`src/rtl/fetch_pkg.sv`:
```
// fetch_pkg: shared FSM state encoding, NOP encoding and default fetch parameters
package fetch_pkg;
  typedef enum logic [1:0] {RUN = 2'd0, HOLD = 2'd1, REDIR = 2'd2} state_t;
  localparam logic [31:0] NOP_INSTR = 32'h0000_0000;
  localparam logic [31:0] DEF_RESET_PC = 32'h0000_0000;
  localparam int DEF_PC_STEP = 4;
endpackage

```
`src/rtl/fetch_stage_if_id_reg.sv`:
```
// if_id_reg: IF/ID slot (pc, instruction, valid); flush beats load, neither holds; ports clk, rst (async low), load, flush, pc_in, instr_in -> pc, instruction, valid
module if_id_reg
  import fetch_pkg::*;
(
  input  logic        clk,
  input  logic        rst,
  input  logic        load,
  input  logic        flush,
  input  logic [31:0] pc_in,
  input  logic [31:0] instr_in,
  output logic [31:0] pc,
  output logic [31:0] instruction,
  output logic        valid
);
  always_ff @(posedge clk or negedge rst) begin
    if (!rst) begin
      pc <= '0;
      instruction <= NOP_INSTR;
      valid <= 1'b0;
    end else if (flush) begin
      pc <= '0;
      instruction <= NOP_INSTR;
      valid <= 1'b0;
    end else if (load) begin
      pc <= pc_in;
      instruction <= instr_in;
      valid <= 1'b1;
    end
  end
endmodule

```
`src/rtl/fetch_stage.sv`:
```
// fetch_stage: PC, next-PC mux, RUN/HOLD/REDIR FSM and IF/ID slot; ports clk, rst (async low), freeze, branch_taken, branch_addr, imem_addr, imem_rdata, pc_id, instruction_id, valid_id, fetch_state, plus stall_cnt/flush_cnt when FETCH_PERF_CNT_EN is defined
module fetch_stage
  import fetch_pkg::*;
#(
  parameter logic [31:0] RESET_PC = DEF_RESET_PC,
  parameter int          PC_STEP  = DEF_PC_STEP
) (
  input  logic        clk,
  input  logic        rst,
  input  logic        freeze,
  input  logic        branch_taken,
  input  logic [31:0] branch_addr,
  output logic [31:0] imem_addr,
  input  logic [31:0] imem_rdata,
  output logic [31:0] pc_id,
  output logic [31:0] instruction_id,
  output logic        valid_id,
  output logic [1:0]  fetch_state
`ifdef FETCH_PERF_CNT_EN
  ,
  output logic [31:0] stall_cnt,
  output logic [31:0] flush_cnt
`endif
);
  logic [31:0] pc, pc_seq;
  state_t state;
  assign pc_seq = pc + 32'(PC_STEP);
  assign imem_addr = pc;
  assign fetch_state = state;
  always_ff @(posedge clk or negedge rst) begin
    if (!rst) begin
      pc <= RESET_PC;
      state <= RUN;
    end else begin
      pc <= branch_taken ? {branch_addr[31:2], 2'b00} : freeze ? pc : pc_seq;
      state <= branch_taken ? REDIR : freeze ? HOLD : RUN;
    end
  end
  if_id_reg u_if_id (
    .clk        (clk),
    .rst        (rst),
    .load       (!freeze),
    .flush      (branch_taken),
    .pc_in      (pc_seq),
    .instr_in   (imem_rdata),
    .pc         (pc_id),
    .instruction(instruction_id),
    .valid      (valid_id)
  );
`ifdef FETCH_PERF_CNT_EN
  always_ff @(posedge clk or negedge rst) begin
    if (!rst) begin
      stall_cnt <= '0;
      flush_cnt <= '0;
    end else begin
      stall_cnt <= (freeze && !branch_taken && stall_cnt != '1) ? stall_cnt + 32'd1 : stall_cnt;
      flush_cnt <= (branch_taken && flush_cnt != '1) ? flush_cnt + 32'd1 : flush_cnt;
    end
  end
`endif
endmodule

```
`config.mk`:
```
export PLATFORM = ihp-sg13g2
export DESIGN_NAME = fetch_stage
export DESIGN_NICKNAME = d
export VERILOG_FILES = /design/src/rtl/fetch_pkg.sv /design/src/rtl/fetch_stage_if_id_reg.sv /design/src/rtl/fetch_stage.sv
export SDC_FILE = /design/constraint.sdc
export NUM_CORES = 1
export LEC_CHECK = 0
export BUFFER_PORTS_ARGS = -buffer_cell sg13g2_buf_2
export CAP_MARGIN = 20
export CORE_ASPECT_RATIO = 0.8
export CORE_MARGIN = 20
export CORE_UTILIZATION = 35
export CTS_CLUSTER_DIAMETER = 40
export DETAILED_ROUTE_END_ITERATION = 6
export GPL_ROUTABILITY_DRIVEN = 0
export PLACE_DENSITY_LB_ADDON = 0.2
export SLEW_MARGIN = 15
export SYNTH_ARGS = -nofsm -noshare
export SYNTH_HDL_FRONTEND = slang
export SYNTH_SLANG_ARGS = --single-unit
```
`constraint.sdc`:
```
create_clock -name clk -period 1.49 [get_ports clk]
set_clock_uncertainty 0.1 [all_clocks]
set_input_delay 0.298 -clock clk [delete_from_list [all_inputs] [get_ports clk]]
set_output_delay 0.298 -clock clk [all_outputs]
set_load 0.05 [all_outputs]
```
Word-level counts from Yosys, hierarchy flattened
Cells that the tools add are included.

Register bits after elaboration: 99. Bits of input ports: 68.

Add/subtract/negate cells: 1. Equality and inequality tests: 1. Multiplexer cells: 9.

Operators by type and width (count): 32-bit two-way mux (5); 32-bit by 3-bit adder with 32-bit output, second input constant (1); 1-bit two-way mux (3); 2-bit two-way mux (1); 2-bit by 1-bit inequality test with 1-bit output, second input constant (1).

Depth between registers and ports, before layout
Gate-level depths: netlist of the first run.

Depth after elaboration: 3. Mapped depth: 9. Gate-level depth less buffers: 5.

Hierarchy
Synthesis of the first run repeated with hierarchy kept, for this count alone.

Cell total of the unflattened synthesis: 601. Area total of the unflattened synthesis: 9986.2 µm².

Modules (own cells, without submodules): if_id_reg (times used 1, cells each 280, area an instance 5584.7 µm²); fetch_stage (times used 1, cells each 321, area an instance 4401.5 µm²).

Worst setup path after synthesis of the first run
No wires, ideal clock.

Path type: register to register. Start: register pc[2] (netlist: imem_addr[2]). End: register u_if_id.pc[30]. Arrival: 1362 ps. Data required time: 1271 ps. Path slack: -91 ps. Cell stages (with the launch flop): 9. Path buffers: 3. Period minus slack after synthesis: 1581 ps. Cell sequence: dfrbpq_1 buf_4 nand3_1 buf_4 or4_1 buf_4 nor3_1 mux2_1 a21o_1.

Word-level cells in the longest chain between the ends: 3.

RTL lines: start: declaration (RTL line fetch_stage.sv:25) `logic [31:0] pc, pc_seq;`; start signal: assignment (RTL line fetch_stage.sv:35) `pc <= branch_taken ? {branch_addr[31:2], 2'b00} : freeze ? pc : pc_seq;`; 32-bit by 3-bit adder with 32-bit output (RTL line fetch_stage.sv:27) `assign pc_seq = pc + 32'(PC_STEP);`; 32-bit two-way mux (RTL line fetch_stage_if_id_reg.sv:24) `end else if (load) begin`; 32-bit two-way mux (RTL line fetch_stage_if_id_reg.sv:20) `end else if (flush) begin`; end signal: assignment (RTL line fetch_stage_if_id_reg.sv:25) `pc <= pc_in;`; end: declaration (RTL line fetch_stage_if_id_reg.sv:11) `output logic [31:0] pc,`.

No other way between the ends. The select of a mux whose other input is x is not followed. A chain may end at the register's enable or synchronous reset.

Worst setup path after layout of the first run
Start: register pc[9] (netlist: imem_addr[9]). End: register pc[16] (netlist: imem_addr[16]).

Word-level cells in the longest chain between the ends: 3.

RTL lines (RTL line): 32-bit by 3-bit adder with 32-bit output (fetch_stage.sv:27); 32-bit two-way mux (2 in a row) (fetch_stage.sv:35).

No other way between the ends. The select of a mux whose other input is x is not followed.

==> results_dict.tcl, run 1 <==
set metrics [dict create \
    grt_max_degree 17 \
    leakagePower_uw 0.8335 \
    mostFrequentLayoutCells "buf_2 (178), nand2_1 (114), buf_1 (103)" \
    overflow 0 \
    crit_arrival_ns 1.54 \
    max-slew-margin-rel 0.9144 \
    n_tap_cell 0 \
    core-area_mm2 0.02404 \
    syn_avg_cell_area_um2 16.72 \
    wirelength_um 22060 \
    setup-tns-final_ns 0 \
    critical_path.cell_chain "nand4_1 > or4_1 > buf_4 > buf_8 > buf_1 > nor3_1 > xnor2_1 > o21ai_1" \
    start_util 0.3658 \
    layout.nets 842 \
    drt_iter0_drc 183 \
    syn_area_mm2 0.008793 \
    drc_errors 0 \
    p_int_uw 5726 \
    fin_ws_ns 0.02667 \
    hold_class "in -> reg" \
    vias 4449 \
    ios 167 \
    cp_data_required_time_ns 1.56 \
    die_w_um 217.2 \
    cts-buffers-inserted 17 \
    finalHoldViolations 0 \
    fmax_ghz 0.6834 \
    p_comb_frac 0.132 \
    portBuffers 162 \
    clk_path_buf_depth 2 \
    post-route-util 0.4874 \
    drv_slew 0 \
    layout_commonest_cell "buf_2" \
    worstSkewPairLatency_ns 0.30 \
    die_area_mm2 0.03948 \
    reg2regPathDepth 8 \
    hold_depth 3 \
    grt_pass1_vias 4787 \
    grt_pass1_wl_um 33470 \
    swShare 0.2100 \
    fin_crit_ns 1.463 \
    clock-sinks 96 \
    ant_nets 0 \
    finalCritPeriodShare 0.9821 \
    cp_max_fo 8 \
    h-tree-depth 4 \
    cts_hold_buf 0 \
    end_kind "flop" \
    p_seq_frac 0.521 \
    maxCapViolCount 0 \
    p_clk_frac 0.347 \
    areaGrowthSynthToFinish_pct 33.24 \
    clock-root-buffer "buf_8" \
    p_per_area_mw_per_mm2 618.7 \
    r2r_start "imem_addr[9]" \
    worst_pin_slew_ns 0.2145 \
    drive_gt1_frac 0.2922 \
    antenna_found_initial 0 \
    start_kind "flop" \
    setup_violations 0 \
    synth_seq_cells 96 \
    viasPerCell 5.653 \
    synth_cell_types 29 \
    rows 36 \
    r2r_slack_ns 0.03 \
    rsz0062_at_grt "true" \
    ys_seq_area_frac 0.5349 \
    violations "max-fanout violations" \
    dp_slack_ns 0.007538 \
    drv_fanout 1 \
    antenna_cells 0 \
    irDropWorstVdd_uv 19670 \
    wl_per_cell_um 28.03 \
    path_clk_slew_ns 0.03 \
    synth_cells 526 \
    hold_end "imem_addr[29]" \
    dp_hpwl_um 17850 \
    cts_tree "built" \
    reg2reg_to "imem_addr[16]" \
    timing.critical_path.slowest_stage_cell "or4_1" \
    netSwitchingPower_uw 1523 \
    firstDrtPassIters 4 \
    ys.warnings.count 1 \
    outcome "finished with violations" \
    cpPeakStageDelay_ns 0.23 \
    min_from "branch_addr[29]" \
    die_h_um 181.8 \
    track_usage 0.07462 \
    path_class "reg -> reg" \
]
sequential cells by signal, indices dropped and copies added (netlist names):
register	cells
imem_addr	30
u_if_id.instruction	32
fetch_state	2
u_if_id.pc	31
u_if_id.valid	1
cell type report:
| type | instances | area (um2) |
|---|---|---|
| clock buffers | 32 | 858.2 |
| fillers | 1463 | 12320 |
| inverters | 11 | 59.88 |
| multi-input cells | 369 | 3602 |
| flip-flops and latches | 96 | 4732 |
| tie cells | 2 | 14.52 |
| repair buffers | 277 | 2449 |
per-layer routing:
layer,up-vias,track usage,wire [um]
Metal1,2338,-,-
Metal2,2063,0.1738,11360
Metal3,48,0.1291,10470
Metal4,0,0,230
Metal5,-,0,0
cell usage after synthesis:
cell type,number,area (um2)
buf_1,35,254.0
nand4_1,10,108.9
xnor2_1,41,595.1
nor3_2,1,16.33
o21ai_1,41,372.0
and2_1,3,27.22
buf_4,6,87.09
nor4_1,10,108.9
xor2_1,15,217.7
tielo,1,7.258
dfrbpq_1,96,4703
a21oi_1,61,553.4
nor4_2,2,43.55
nor3_1,23,208.7
nor2b_1,3,27.22
a21o_1,2,25.40
nor2_1,22,159.7
inv_1,11,59.88
or2_1,1,9.072
nand3_1,8,72.58
and3_1,1,12.70
buf_8,4,94.35
or3_1,1,12.70
nand2_1,114,827.4
nand2b_1,2,18.14
mux2_1,5,90.72
buf_2,4,36.29
and4_1,1,14.52
or4_1,2,29.03
power groups by stage:
stage | registers (uW) | clock network, uW | logic, uW
finish | 3780 | 2520 | 957
global route | 3790 | 2670 | 1030
CTS | 3770 | 2570 | 964
detailed placement | 3800 | 0 | 960
global placement | 3800 | 0 | 950
floorplan | 4100 | 0 | 288
worst max-delay path: cells and delay by family (launching register included):
family / cells / cell delay [ns]
DFF: 1 / 0.22
buffers and inverters: 3 / 0.31
AOI/OAI and AO/OA: 1 / 0.06
and+or+nand+nor: 3 / 0.51
xor gates and xnor gates: 1 / 0.12
stage by stage:
step           power (uW)  hold WS, ns  cell area, um2  cells
5_1_grt              7493      0.04223           11720    787
3_5_place_dp         4763       0.1777           10710    748
2_1_floorplan        4392       0.2302            8829    527
3_3_place_gp         4749       0.1764           10710    747
4_1_cts              7306      0.03741           11600    781
6_report             7249      0.06363           11720    787
logic make-up (layout without fill, tap and decap cells):
logic type | Yosys count | count (layout) | synth area share
AOI/OAI and AO/OA | 104 | 104 | 0.1081
xor gates and xnor gates | 56 | 56 | 0.09245
buffers and inverters | 60 | 320 | 0.06046
DFF | 96 | 96 | 0.5349
muxes | 5 | 5 | 0.01032
other | 1 | 2 | 0.0008254
and+or+nand+nor | 204 | 204 | 0.1929
worst max-delay path by stage:
| stage | from | endpoint | slack, ns | depth (start not counted) |
|---|---|---|---|---|
| floorplan | imem_addr[23] | u_if_id.pc[30] | -0.002 | 6 |
| global placement | imem_addr[8] | imem_addr[28] | 0.04 | 6 |
| detailed placement | imem_addr[8] | u_if_id.pc[15] | 0.008 | 7 |
| CTS | imem_addr[7] | imem_addr[28] | 0.005 | 6 |
| global route | imem_addr[9] | imem_addr[16] | -0.04 | 8 |
| finish | imem_addr[9] | imem_addr[16] | 0.03 | 8 |
repair_timing:
item,in CTS,in global routing
hold endpoints to repair,0,0
endpoints found under the setup margin,2,25
cloned,0,0
pin swaps,1,6
setup buffers,1,6
gates resized for setup,0,8
No activity file was read; power rests on OpenSTA's default activity.
==> run 2: changes to the inputs <==
CORE_ASPECT_RATIO = 1.1   (was 0.8)
HOLD_SLACK_MARGIN = 0.12   (was not set)
==> run 2 against run 1 <==
- largest power group unchanged
- global-route usage grew 0.13 points
- first-iteration DRC count is 34% higher
- cell count grew 7.9%
- count of clock-buffer cells in the layout did not move
- sequential cell count is the same
- the flow still finishes with violations (max-fanout violations)
- worst hold slack better by 0.11 ns
- wire length up 1.2%
- combinational power is 11% higher
- highest routed layer unchanged
- sequential power barely moved
- die area down 0.16%
- largest cell class unchanged
- worst setup slack better by 0.026 ns
==> results_dict.tcl, run 2 (synthesized netlist as in run 1, its figures left out) <==
set metrics [dict create \
    outcome "finished with violations" \
    violations "max-fanout violations" \
    metal4RoutedLength_um 304 \
    maxCapViolCount 0 \
    crit_buf_inv 2 \
    die_h_um 206.2 \
    die_area_mm2 0.03942 \
    irDropWorstVdd_uv 9847 \
    n_tap_cell 0 \
    setup_violations 0 \
    rows 43 \
    crit_arrival_ns 1.52 \
    wirelength_um 22330 \
    layout.nets 904 \
    cpPeakStageDelay_ns 0.30 \
    viasPerCell 5.473 \
    dp.cells 752 \
    crit_family "simple AND/OR/NAND/NOR gates" \
    timing.critical_path.slowest_stage_cell "or4_2" \
    hold_class "in -> reg" \
    fmax_ghz 0.6955 \
    clk_path_buf_depth 2 \
    grt_pass1_wl_um 33720 \
    finalNonFillerCells 849 \
    portBuffers 162 \
    areaGrowthSynthToFinish_pct 44.55 \
    grt_max_degree 17 \
    finalCritPeriodShare 0.9650 \
    start_kind "flop" \
    ant_nets 0 \
    start_util 0.3589 \
    p_per_area_mw_per_mm2 580.3 \
    fin_ws_ns 0.05217 \
    drv_slew 0 \
    worst_pin_slew_ns 0.2555 \
    max-slew-margin-rel 0.8981 \
    cts_tree "built" \
    clock-sinks 96 \
    fin_crit_ns 1.438 \
    antenna_cells 0 \
    die_w_um 191.1 \
    drv_fanout 1 \
    top_register "u_if_id.instruction" \
    cp_data_required_time_ns 1.57 \
    ios 167 \
    vias 4647 \
    dp_slack_ns 0.01402 \
    setup-tns-final_ns 0 \
    firstDrtPassIters 4 \
    cts-buffers-inserted 17 \
    end_kind "flop" \
    track_usage 0.07596 \
    wl_per_cell_um 26.31 \
    top_layer "Metal4" \
    post-route-util 0.5188 \
    wl_metal3_um 10030 \
    mostFrequentLayoutCells "buf_2 (180), nand2_1 (114), buf_1 (99)" \
    grt_pass1_vias 4850 \
    drive_gt1_frac 0.2709 \
    antenna_found_initial 0 \
    critical_path.cell_chain "nand4_1 > or4_2 > buf_4 > buf_1 > nor3_1 > xnor2_1 > a21oi_1" \
    wirelength_metal2_um 12000 \
    overflow 0 \
    dp_hpwl_um 17290 \
    path_clk_slew_ns 0.03 \
    drc_errors 0 \
    rsz0062_at_grt "false" \
    core-area_mm2 0.02450 \
    cp_max_fo 7 \
    drt_iter0_drc 246 \
    finalHoldViolations 0 \
    h-tree-depth 4 \
    path_class "reg -> reg" \
    layout_commonest_cell "buf_2" \
    largest_register_ffs 32 \
    clock-root-buffer "buf_8" \
    leakagePower_uw 0.8275 \
    worstSkewPairLatency_ns 0.30 \
]
-- run 2: cell count changes in the layout (fill, tap and decap cells not counted), moves of 2 or more --
| cell | delta |
|---|---|
| dlygate4sd3_1 | +63 |
| buf_1 | -4 |
| nor4_1 | +4 |
| nor4_2 | -4 |
| buf_2 | +2 |
-- run 2: through the flow --
step                      total power [uW]  hold WS [ns]  area [um2]
final                                 7375        0.1692       12710
after global placement                4757        0.1813       10770
after global routing                  7602        0.1972       12710
after floorplan                       4392        0.2302        8829
after detailed placement              4770        0.1878       10790
after CTS                             7430        0.1490       12670
-- run 2: layout make-up --
class                   count  area, um2
fillers                  1404      11790
multi-input cells         369       3554
clock buffers              32      858.2
inverters                  11      59.88
flip-flops and latches     96       4732
repair buffers            339       3491
tie cells                   2      14.52
-- run 2: worst reg2reg max path: stages, from the launching register on --
cell	delay, ns
dfrbpq_2	0.21
nand4_1	0.16
or4_2	0.30
buf_4	0.11
buf_1	0.07
nor3_1	0.15
xnor2_1	0.13
a21oi_1	0.08
-- run 2: per-layer routing --
layer,GRT usage,up-vias
Metal5,0,-
Metal4,0,0
Metal3,0.1201,66
Metal2,0.1921,2113
Metal1,-,2468
-- run 2: path summary, 6_finish.rpt --
| path | startpoint | to | slack [ns] | cells past startpoint |
|---|---|---|---|---|
| max in group asynchronous | rst | imem_addr[23] | 0.71 | 3 |
| worst min register to register | u_if_id.pc[1] | u_if_id.pc[1] | 0.19 | 1 |
| worst min-delay path | freeze | u_if_id.pc[14] | 0.17 | 3 |
| worst max-delay path | imem_addr[11] | u_if_id.pc[28] | 0.05 | 7 |
| min in group asynchronous | rst | imem_addr[11] | 0.20 | 1 |
| worst max register to register | imem_addr[11] | u_if_id.pc[28] | 0.05 | 7 |
-- run 2: what timing repair did --
action                                  CTS  global route
setup buffers                             0             2
gates resized for setup                   0             4
hold buffers                             63             0
endpoints found under the setup margin    0            12
endpoints found under the hold margin    63             0
-- run 2: report_power, final --
part           internal, uW  switching (uW)  total, uW
Sequential             3690            77.4       3770
Combinational           404             659       1060
Clock                  1720             817       2540
==> run 3: changes to the inputs <==
CORE_UTILIZATION = 52   (was 35)
==> run 3 against run 2 <==
- the run still ends with max-fanout violations unresolved
- largest cell class unchanged
- wire length down 2.1%
- fmax is essentially flat
- utilization up 23 points
==> results_dict.tcl, run 3 (synthesized netlist as in run 1, its figures left out) <==
set metrics [dict create \
    grt_pass1_wl_um 33220 \
    p_int_uw 5003 \
    fillers 700 \
    drv_slew 0 \
    grt_max_degree 17 \
    irDropWorstVdd_uv 19950 \
    clk_path_buf_depth 2 \
    drive_gt1_frac 0.2795 \
    r2r_slack_ns 0.05 \
    finalNonFillerCells 830 \
    min_from "freeze" \
    rsz0062_at_grt "true" \
    end_kind "flop" \
    finalHoldViolations 0 \
    cp_max_fo 7 \
    start_kind "flop" \
    netSwitchingPower_uw 1422 \
    largest_register_ffs 32 \
    setup-tns-final_ns 0 \
    p_clk_frac 0.249 \
    overflow 0 \
    finalCritPeriodShare 0.9653 \
    dp.cells 732 \
    firstDrtPassIters 4 \
    p_comb_frac 0.162 \
    r2r_start "imem_addr[15]" \
    drc_errors 0 \
    setup_violations 0 \
    die_area_mm2 0.02892 \
    p_per_area_mw_per_mm2 524.5 \
    h-tree-depth 4 \
    n_tap_cell 0 \
    clock-sinks 96 \
    antenna_cells 0 \
    worstSkewPairLatency_ns 0.34 \
    path_clk_slew_ns 0.04 \
    clock-root-buffer "buf_4" \
    leakagePower_uw 0.3531 \
    dp_hpwl_um 16210 \
    maxCapViolCount 0 \
    reg2reg_to "imem_addr[26]" \
    ant_nets 0 \
    viasPerCell 5.653 \
    outcome "finished with violations" \
    antenna_found_initial 0 \
    grt_pass1_vias 4938 \
    drt_iter0_drc 211 \
    drv_fanout 1 \
    vias 4692 \
    crit_arrival_ns 1.56 \
    top_register "u_if_id.instruction" \
    swShare 0.2213 \
    core-area_mm2 0.01632 \
    hold_depth 4 \
    hold_slack_ns 0.1853 \
    start_util 0.5387 \
    hold_class "in -> reg" \
    cts_tree "built" \
    fin_crit_ns 1.438 \
    mostFrequentLayoutCells "buf_2 (180), nand2_1 (114), buf_1 (81)" \
    rows 35 \
    violations "max-fanout violations" \
    cp_data_required_time_ns 1.61 \
    track_usage 0.1011 \
    placed_area_mm2 0.01063 \
    postLayoutCellArea_mm2 0.01225 \
    fmax_ghz 0.6952 \
    finalPower_uw 6425 \
    die_w_um 164.0 \
    layout_commonest_cell "buf_2" \
    portBuffers 162 \
    wl_per_cell_um 26.36 \
    ios 167 \
    path_class "reg -> reg" \
    die_h_um 176.4 \
    wirelength_um 21880 \
    reg2regPathDepth 6 \
    max-slew-margin-rel 0.9116 \
    p_seq_frac 0.588 \
    areaGrowthSynthToFinish_pct 39.33 \
    cts-buffers-inserted 17 \
    worst_pin_slew_ns 0.2216 \
    layout.nets 886 \
    hold_end "u_if_id.pc[9]" \
]
-- run 3: cell types whose count changed in the layout (fill, tap and decap cells not counted) --
cell / change
buf_1: -18
buf_16: -16
buf_8: +15
nor3_1: -3
nor3_2: +3
nor4_1: -2
nor4_2: +2
buf_4: -1
dlygate4sd3_1: +1
or4_1: +1
or4_2: -1
-- run 3: layer usage --
metal / wire [um] / part of all wire / GRT usage
Metal3: 9527 / 0.44 / 0.1550
Metal4: 343 / 0.016 / 0
Metal2: 12010 / 0.55 / 0.2606
Metal5: 0 / 0 / 0
-- run 3: worst max path at each step --
stage | end | from | depth (start not counted)
2_1_floorplan | u_if_id.pc[30] | imem_addr[23] | 6
5_1_grt | imem_addr[26] | imem_addr[16] | 6
4_1_cts | imem_addr[27] | imem_addr[15] | 6
3_5_place_dp | imem_addr[27] | imem_addr[15] | 6
6_report | imem_addr[26] | imem_addr[15] | 6
3_3_place_gp | u_if_id.pc[27] | imem_addr[10] | 6
-- run 3: cell type report --
cell class	count	area [um2]	area share
flip-flops and latches	96	4732	0.3863
multi-input cells	369	3596	0.2935
repair buffers	321	3355	0.2738
clock buffers	31	493.5	0.04028
inverters	11	59.88	0.004887
tie cells	2	14.52	0.001185
-- run 3: critical path, stage by stage, from the launching register on --
cell,delay [ns]
dfrbpq_2,0.22
nand4_1,0.16
buf_2,0.15
or3_2,0.25
nor4_1,0.19
xor2_1,0.15
mux2_1,0.10
-- run 3: metrics by stage --
stage / worst slack, ns / utilization
floorplan: -0.002200 / -
global placement: 0.07437 / 0.6510
detailed placement: 0.06105 / 0.6510
CTS: 0.05445 / 0.7453
global route: -0.03574 / 0.7506
finish: 0.05165 / 0.7506
-- run 3: power groups by stage --
stage	clock (uW)	sequential [uW]	combinational [uW]
after floorplan	0	4100	288
after global placement	0	3810	921
after detailed placement	0	3810	933
after CTS	1620	3780	1040
after global routing	1720	3790	1120
final	1600	3780	1040
-- run 3: timing repair --
item	4_1_cts	5_1_grt
hold endpoints to repair	65	0
setup endpoints to repair	0	18
setup buffers	0	3
gates resized for setup	0	13
hold buffers	64	0
